File: src/rtl/fetch_queue_pkg.sv
// Shared CPU front-end definitions: queue entry layout and the default bubble instruction.
package fetch_queue_pkg;

  localparam logic [31:0] NOP_INST_DEFAULT = 32'h0000_0013;  // addi x0, x0, 0

  typedef struct packed {
    logic [31:0] pc;
    logic [31:0] inst;
  } fq_entry_t;

endpackage

File: src/rtl/fetch_queue_ram.sv
// Fetch queue storage: DEPTH entries of {pc, inst}, one synchronous write, one async read.
module fq_ram
  import fetch_queue_pkg::*;
#(
  parameter int DEPTH = 4
) (
  input  logic                     clk,
  input  logic                     we,
  input  logic [$clog2(DEPTH)-1:0] waddr,
  input  fq_entry_t                wdata,
  input  logic [$clog2(DEPTH)-1:0] raddr,
  output fq_entry_t                rdata
);

  fq_entry_t mem [DEPTH];

  // No reset: validity is tracked entirely by the pointers in the controller.
  always_ff @(posedge clk) begin
    if (we) mem[waddr] <= wdata;
  end

  assign rdata = mem[raddr];

endmodule

File: src/rtl/fetch_queue.sv
// Instruction fetch queue: credit-gated memory requests, registered push of the
// returning word, and a head entry presented to decode with valid/ready.
module fetch_queue
  import fetch_queue_pkg::*;
#(
  parameter int          DEPTH    = 4,
  parameter logic [31:0] NOP_INST = NOP_INST_DEFAULT
) (
  input  logic                     clk,
  input  logic                     rst,
  input  logic [31:0]              fetch_pc,
  input  logic [31:0]              im_data,
  output logic                     im_req,
  output logic                     pc_hold,
  input  logic                     flush,
  output logic                     id_valid,
  input  logic                     id_ready,
  output logic [31:0]              id_pc,
  output logic [31:0]              id_inst,
  output logic [$clog2(DEPTH):0]   q_count
);

  localparam int AW = $clog2(DEPTH);
  localparam int CW = AW + 1;
  localparam logic [CW-1:0] FULL = CW'(DEPTH);

  logic [AW-1:0] head;
  logic [AW-1:0] tail;
  logic [CW-1:0] count;
  logic          inflight;
  logic          kill;
  logic [31:0]   req_pc;

  logic          credit;
  logic          push;
  logic          pop;
  fq_entry_t     wr_entry;
  fq_entry_t     head_entry;

  // An outstanding request already owns a slot, so it counts against capacity.
  assign credit   = (count + CW'(inflight)) < FULL;
  assign im_req   = credit & ~flush & ~rst;
  assign pc_hold  = ~im_req;

  assign push     = inflight & ~kill & ~flush & ~rst;
  assign id_valid = (count != '0) & ~rst;
  assign pop      = id_valid & id_ready;

  assign id_pc    = id_valid ? head_entry.pc   : '0;
  assign id_inst  = id_valid ? head_entry.inst : NOP_INST;
  assign q_count  = count;

  assign wr_entry = '{pc: req_pc, inst: im_data};

  always_ff @(posedge clk) begin
    if (rst) begin
      head     <= '0;
      tail     <= '0;
      count    <= '0;
      inflight <= 1'b0;
      kill     <= 1'b0;
      req_pc   <= '0;
    end else begin
      if (im_req) req_pc <= fetch_pc;
      inflight <= im_req;
      kill     <= flush;
      if (flush) begin
        head  <= '0;
        tail  <= '0;
        count <= '0;
      end else begin
        if (push) tail <= tail + AW'(1);
        if (pop)  head <= head + AW'(1);
        case ({push, pop})
          2'b10:   count <= count + CW'(1);
          2'b01:   count <= count - CW'(1);
          default: count <= count;
        endcase
      end
    end
  end

  fq_ram #(
    .DEPTH (DEPTH)
  ) u_ram (
    .clk   (clk),
    .we    (push),
    .waddr (tail),
    .wdata (wr_entry),
    .raddr (head),
    .rdata (head_entry)
  );

endmodule

File: config.mk
export PLATFORM = asap7
export DESIGN_NAME = fetch_queue
export DESIGN_NICKNAME = d
export VERILOG_FILES = /design/src/rtl/fetch_queue_pkg.sv /design/src/rtl/fetch_queue_ram.sv /design/src/rtl/fetch_queue.sv
export SDC_FILE = /design/constraint.sdc
export NUM_CORES = 1
export LEC_CHECK = 0
export BUFFER_PORTS_ARGS = -buffer_cell BUFx2_ASAP7_75t_R
export CAP_MARGIN = 10
export CELL_PAD_IN_SITES_DETAIL_PLACEMENT = 0
export CELL_PAD_IN_SITES_GLOBAL_PLACEMENT = 1
export CORE_MARGIN = 3
export CORE_UTILIZATION = 43
export CORNER = TC
export DETAILED_ROUTE_END_ITERATION = 6
export HOLD_SLACK_MARGIN = 10.0
export MAX_ROUTING_LAYER = M5
export PLACE_DENSITY = 0.81
export SLEW_MARGIN = 20
export SYNTH_ARGS = -nofsm -noshare
export SYNTH_HDL_FRONTEND = slang
export SYNTH_HIERARCHICAL = 1
export SYNTH_MINIMUM_KEEP_SIZE = 0
export SYNTH_SLANG_ARGS = --single-unit
File: constraint.sdc
# times in ps, capacitances in fF
create_clock -name clk -period 260 [get_ports clk]
set_clock_uncertainty 20 [all_clocks]
set_input_delay 26 -clock clk [delete_from_list [all_inputs] [get_ports clk]]
set_output_delay 26 -clock clk [all_outputs]
set_load 2 [all_outputs]
==> results of run 1 <==
-- tightest hold or removal path, stage by stage --
cell and delay [ps]:
BUFx2 15, BUFx2 17, BUFx2 17, BUFx2 17, BUFx2 21, AO21x1 22
-- metal layers --
layer | vias up | routed length [µm]
M1 | 6572 | -
M2 | 9077 | 2310
M3 | 928 | 2736
M4 | 102 | 569
M5 | 0 | 157
M6 | 0 | 0
M7 | - | 0
-- Yosys cell counts (all sizes together) --
cell type	n
OR2	5
OAI21	2
BUF	147
OR3	69
AND4	66
AND2	67
OA211	64
OA21	192
XNOR2	5
DFFHQN	297
AO21	225
INV	242
AND3	37
AND5	1
NAND2	133
AO31	1
NOR2	66
OR4	66
-- what timing repair did --
item	4_1_cts	5_1_grt
hold buffers	311	0
pin swaps	3	70
setup buffers	12	39
cloned	3	40
hold endpoints to repair	169	0
endpoints found under the setup margin	239	357
resized for setup	74	218
-- area by class of cell --
type / count / area share (%)
Clock buffer: 31 / 3.155
Timing Repair Buffer: 612 / 23.53
Sequential cell: 297 / 31.60
Multi-Input combinational cell: 1001 / 35.90
Timing Repair inverter: 1 / 0.03724
Clock inverter: 1 / 0.02660
Inverter: 242 / 4.043
Tap cell: 160 / 1.702
-- per-stage QoR --
stage,setup slack (ps),std cells
detailed placement,-40.39,1913
global route,-151.5,2345
global placement,-38.29,1913
finish,-141.8,2345
floorplan,-7.221,1685
CTS,-135.7,2271
-- state kept, by name, indices dropped and copies added, names as in the netlist --
signal,flops
head,2
inflight,1
kill,1
q_count,3
req_pc,32
tail,2
u_ram/mem,256
-- logic make-up after synthesis --
logic type / Yosys count
AO/OA/AOI/OAI: 484
XOR/XNOR: 5
buffers and inverters: 389
flip-flops: 297
AND/OR/NAND/NOR: 510
-- path summary, 6_finish.rpt --
kind	to	slack [ps]	cells after the start	startpoint
setup reg to reg	req_pc[9]$_SDFFE_PP0P_	-42	10	q_count[0]$_SDFFE_PP0P_
hold / removal	u_ram/mem[3][10]$_DFFE_PP_	13	6	im_data[10]
hold reg to reg	u_ram/mem[1][23]$_DFFE_PP_	45	2	u_ram/mem[1][23]$_DFFE_PP_
setup / recovery	id_pc[18]	-142	7	head[1]$_SDFFE_PP0P_
-- power by group through the flow --
stage	sequential (µW)	clock (µW)	combinational, µW
floorplan	1570	0	356
global placement	1570	0	418
detailed placement	1570	0	420
CTS	1530	1200	509
global route	1530	1240	550
finish	1530	1200	527
==> summary.txt, run 1 <==
Routing
  • DRT antenna net count: 0
  • Wire per inst: roughly 2.5 µm
  • DR iter-0 viols: ~310
  • Vias: approximately 17k
  • Post-route DRC: 0
  • Routed WL: just under 6 mm
  • DR pass1 iterations: 4
  • Via density: between 7 and 8

Synth
  • Post-synth cell types: 26
  • Syn_area_per_cell: 0.1230 µm²
  • Syn_nets: 1753
  • Top cell type by total area after synthesis: DFFHQNx1
  • Register area share after synthesis: 41.79%
  • Mapped Cells: around 1.7k
  • Seq cells post-synth: approximately 300
  • XOR/XNOR Fraction of Synth Area: less than 1%
  • Mapped Area: 207.3 µm²
  • Post-synthesis simple-gate area fraction: between 20 and 25%
  • Post-synth top area share: a little over two fifths
  • Synthesized-area fraction occupied by adder cells: 0%
  • Synth top area cells: DFFHQNx1 (42%), OA21x2 (9.5%), AO21x1 (6.4%), NAND2x1 (5.6%), INVx1 (5.1%)
  • Compound-Gate Fraction of Synth Area: between 20% and 30%
  • Largest family of logic cells by synthesized area: compound AO/OA/AOI/OAI gates
  • Syn. warnings: 33

Die
  • Width of the chip: roughly 28 µm
  • Core Area: 473.6 µm²
  • Initial Util: between 40% and 50%
  • Die span in y: roughly 28 µm
  • Die ar.: 781.4 µm²
  • IO Count: roughly 140
  • Placement Rows: 80

Global route
  • Largest net degree at the start of global routing: 68
  • M3 usage: between 10% and 20%
  • First-pass GRT wire length: between 7 and 8 mm
  • Grt M4 use: between 2 and 2.5%
  • Vias in the first global route: around 15k
  • Total gr overflow: 0
  • GRT Max-Usage Layer: M2
  • M2 usage: roughly 18%
  • Total Routing Usage GR: 9.988%

Clocking
  • Num CTS Buffers: 18
  • Worst skew pair latency: about 89 ps
  • Clock sink count: ~300
  • CTS Root Cell: BUFx8
  • TritonCTS clock tree: done
  • Clk slew on worst S/H paths: 19 ps
  • Clock Tree Buf Depth: 3
  • # H-tree levels: 1

Run status
  • Status: finished, violations left
  • Failing checks: setup timing

Worst setup path
  • Cells along the critical path: INVx5 > BUFx6f > NAND2x1 > OA211x2 > AO21x2 > AND2x2 > BUFx2
  • WP data arrival: around 360 ps
  • WP buf/inv: 3
  • Critical Path Source Type: register
  • CP delay by family, top: buffers and inverters
  • Slowest Stage Delay on Critical Path: approximately 83 ps
  • Setup Crit Path Kind: register to output pin
  • CP endpoint kind: output pin
  • CP max FO: 13
  • CP required: approximately 210 ps
  • CP max-delay cell: DFFHQNx2

STA
  • Fin crit period: 401.8 ps
  • Hold slack: 12.67 ps
  • Part of the cycle the worst path needs: 154.5%
  • Setup slack after layout: -141.8 ps
  • Final max-slew violation count: 0
  • Final Hold Fails: 0
  • Setup violations, final: 363
  • Fmax achieved: approximately 2.5 GHz
  • Post-Route Setup TNS: -15436 ps
  • Setup repair after global routing missed its margin: true
  • Max-slew headroom: about three fifths
  • Worst-margin pin slew: ~130 ps

Final layout
  • Final layout net count: ~2.2k
  • Commonest non-fill, non-tap cell in the layout: BUFx2
  • Final core area utilization: 57.88%
  • Share of cells above drive strength 1: about 50%
  • Area Growth Syn to Fin: 32.24%
  • # fillers: about 2.4k
  • Commonest non-fill, non-tap cells in the layout: BUFx2 (402), DFFHQNx1 (296), INVx1 (229)
  • Sequential Area: around 87 µm²
  • Cell area after layout: 274.1 µm²
  • Area of the multi-input gates: 98.40 µm²
  • Antenna diode count: 0

Power and ir drop
  • Clk pwr share: 36.9%
  • Int Pwr: roughly 2500 µW
  • Power per Cell Area: between 10000 and 15000 nW/µm²
  • Sw frac: between 20% and 30%
  • Total design power: around 3300 µW
  • Reg power frac: 46.9%
  • Largest vdd supply drop: ~11 mV
  • Combinational power share: roughly 16%
  • P_sw: 715.4 µW
  • Pleak: 0.3312 µW

Hold path
  • Hold WC Path Type: input port to register

Placed design
  • Placer Congestion: 0.5879
  • Buffers on Ports: 137
  • Detail Placement HPWL: 3.183 mm
  • Placed cell areas: 218.7 µm²

Job
  • Maxcap violations: 0
No activity file was read; power rests on OpenSTA's default activity.
==> run 2, diff against run 1 <==
--- a/config.mk
+++ b/config.mk
@@ -13,12 +13,14 @@
 export CORE_UTILIZATION = 43
 export CORNER = TC
 export DETAILED_ROUTE_END_ITERATION = 6
+export GPL_TIMING_DRIVEN = 0
 export HOLD_SLACK_MARGIN = 10.0
 export MAX_ROUTING_LAYER = M5
-export PLACE_DENSITY = 0.81
+export PLACE_DENSITY_LB_ADDON = 0.2
 export SLEW_MARGIN = 20
 export SYNTH_ARGS = -nofsm -noshare
 export SYNTH_HDL_FRONTEND = slang
 export SYNTH_HIERARCHICAL = 1
 export SYNTH_MINIMUM_KEEP_SIZE = 0
 export SYNTH_SLANG_ARGS = --single-unit
+export TNS_END_PERCENT = 100
==> summary.txt, run 2 (synthesis results as in run 1) <==
Global route
  • Largest net degree at the start of global routing: 23
  • Vias in the first global route: 15.65k
  • M2 usage: a little over a fifth
  • GRT Max-Usage Layer: M2
  • Total Routing Usage GR: between 10% and 20%
  • M3 usage: 18.04%
  • Total gr overflow: 0
  • First-pass GRT wire length: 9.059 mm
  • Grt M4 use: under 10%

Final layout
  • Max reg flops: 256
  • Antenna diode count: 0
  • Commonest non-fill, non-tap cell in the layout: BUFx2
  • Final layout net count: 2327
  • Commonest non-fill, non-tap cells in the layout: BUFx2 (461), DFFHQNx1 (297), INVx1 (231)
  • # fillers: between 2k and 2.5k
  • Share of cells above drive strength 1: a little over half
  • Fin cells: 2431
  • Largest Register: u_ram/mem
  • Area Growth Syn to Fin: 38.44%

Worst setup path
  • Register-to-register setup slack: -66 ps
  • CP endpoint kind: output pin
  • R2R cell count: 11
  • Critical R2R Launch: q_count[1]$_SDFFE_PP0P_
  • Critical Path Source Type: register
  • Setup Crit Path Kind: register to output pin
  • CP endpoint: id_pc[21]
  • CP max FO: 8
  • Worst Setup SP: head[1]$_SDFFE_PP0P_
  • WP data arrival: ~340 ps
  • CP required: ~210 ps
  • Reg2reg end: req_pc[1]$_SDFFE_PP0P_

Clocking
  • # H-tree levels: 1
  • TritonCTS clock tree: done
  • Worst skew pair latency: roughly 90 ps
  • Clk slew on worst S/H paths: between 15 and 20 ps
  • Num CTS Buffers: 18
  • CTS Root Cell: BUFx8
  • Clock Tree Buf Depth: 3
  • Clock sink count: about 300

Placed design
  • Setup WS pre-CTS: -74.59 ps
  • Detail Placement HPWL: 3.837 mm
  • Placer Congestion: approximately 0.62
  • DP Cell Count: around 2.0k
  • Buffers on Ports: about 140

STA
  • Fin crit period: approximately 390 ps
  • Fmax achieved: roughly 2.6 GHz
  • Final max-slew violation count: 0
  • Setup repair after global routing missed its margin: true
  • Setup slack after layout: -125.8 ps
  • Setup violations, final: 359
  • Max-slew headroom: around four fifths
  • Part of the cycle the worst path needs: 148.4%
  • Post-Route Setup TNS: -15220 ps
  • Final Hold Fails: 0
  • Worst-margin pin slew: approximately 60 ps

Die
  • Placement Rows: 80
  • IO Count: about 140
  • Core Area: 473.6 µm²
  • Width of the chip: around 28 µm
  • Initial Util: between 40 and 50%
  • Die ar.: ~780 µm²
  • Die span in y: between 20 and 30 µm

Power and ir drop
  • Total design power: 3131 µW
  • Power per Cell Area: 10910 nW/µm²
  • Pleak: between 0.3 and 0.4 µW
  • Largest vdd supply drop: slightly above 8 mV

Job
  • Maxcap violations: 0

Routing
  • Wl on M2: between 2 and 3 mm
  • DR WL M4: roughly 530 µm
  • Post-route DRC: 0
  • Via density: 7.122
  • M3 wire length: between 2 and 3 mm
  • DR iter-0 viols: approximately 370
  • Wire per inst: approximately 2.6 µm
  • Vias: about 17k
  • DR pass1 iterations: 5
  • Routed WL: about 6.3 mm
  • DRT antenna net count: 0

Run status
  • Status: finished, violations left
  • Failing checks: setup timing

Hold path
  • Hold path startpoint: im_data[0]
  • Hold WC Path Type: input port to register
==> run 2: timing repair <==
item / 4_1_cts / 5_1_grt
setup endpoints to repair: 356 / 361
setup buffers: 39 / 17
pin swaps: 33 / 39
gates cloned: 36 / 17
gates resized for setup: 435 / 123
hold buffers: 319 / 0
hold endpoints to repair: 168 / 0
==> run 2: layout make-up <==
| class | count | area (µm²) | share of cell area, % |
|---|---|---|---|
| Tap cell | 160 | 4.666 | 1.626 |
| Clock inverter | 3 | 0.2187 | 0.07622 |
| Sequential cell | 297 | 86.61 | 30.18 |
| Clock buffer | 29 | 7.042 | 2.454 |
| Multi-Input combinational cell | 1000 | 101.0 | 35.21 |
| Buffer | 141 | 21.93 | 7.643 |
| Inverter | 242 | 10.99 | 3.831 |
| Timing Repair Buffer | 559 | 54.44 | 18.97 |
==> run 2: stage by stage <==
step | cell area [µm²] | hold slack, ps | util [%]
5_1_grt | 286.9 | 10.94 | 60.59
6_report | 286.9 | 13.26 | 60.59
2_1_floorplan | 208.1 | 12.05 | -
4_1_cts | 278.6 | 10.07 | 58.83
3_5_place_dp | 222.8 | 31.23 | 47.05
3_3_place_gp | 222.8 | 30.96 | 47.05
==> run 2: layer usage <==
layer  part of all wire (%)  up-vias
M4                      8.5      101
M5                      2.0        0
M3                       47      994
M7                        0        -
M1                        -     6742
M6                        0        0
M2                       42     9476
==> run 2: how the worst min path moves through the flow <==
stage / to / slack (ps) / cells after the start
final: u_ram/mem[3][0]$_DFFE_PP_ / 13 / 6
after detailed placement: req_pc[15]$_SDFFE_PP0P_ / 31 / 2
after floorplan: kill$_SDFF_PP0_ / 12 / 1
after global placement: req_pc[15]$_SDFFE_PP0P_ / 31 / 2
after CTS: u_ram/mem[3][12]$_DFFE_PP_ / 10 / 6
after global routing: u_ram/mem[3][12]$_DFFE_PP_ / 11 / 6
==> run 2: power breakdown <==
| group | total (µW) | leakage [µW] | internal, µW | switching [µW] |
|---|---|---|---|---|
| Clock | 1060 | 0.0110 | 562 | 494 |
| Sequential | 1530 | 0.0654 | 1500 | 25.3 |
| Combinational | 549 | 0.286 | 341 | 207 |
| Total | 3130 | 0.362 | 2400 | 726 |
==> run 2: worst max-delay path, cell delays in order (launching register included) <==
cell and delay [ps]:
DFFHQNx1 57, INVx3 22, BUFx12f 25, BUFx12f 25, NAND2x1 8, OA211x2 36, AO21x2 27, AND2x4 20
BUFx6f 17
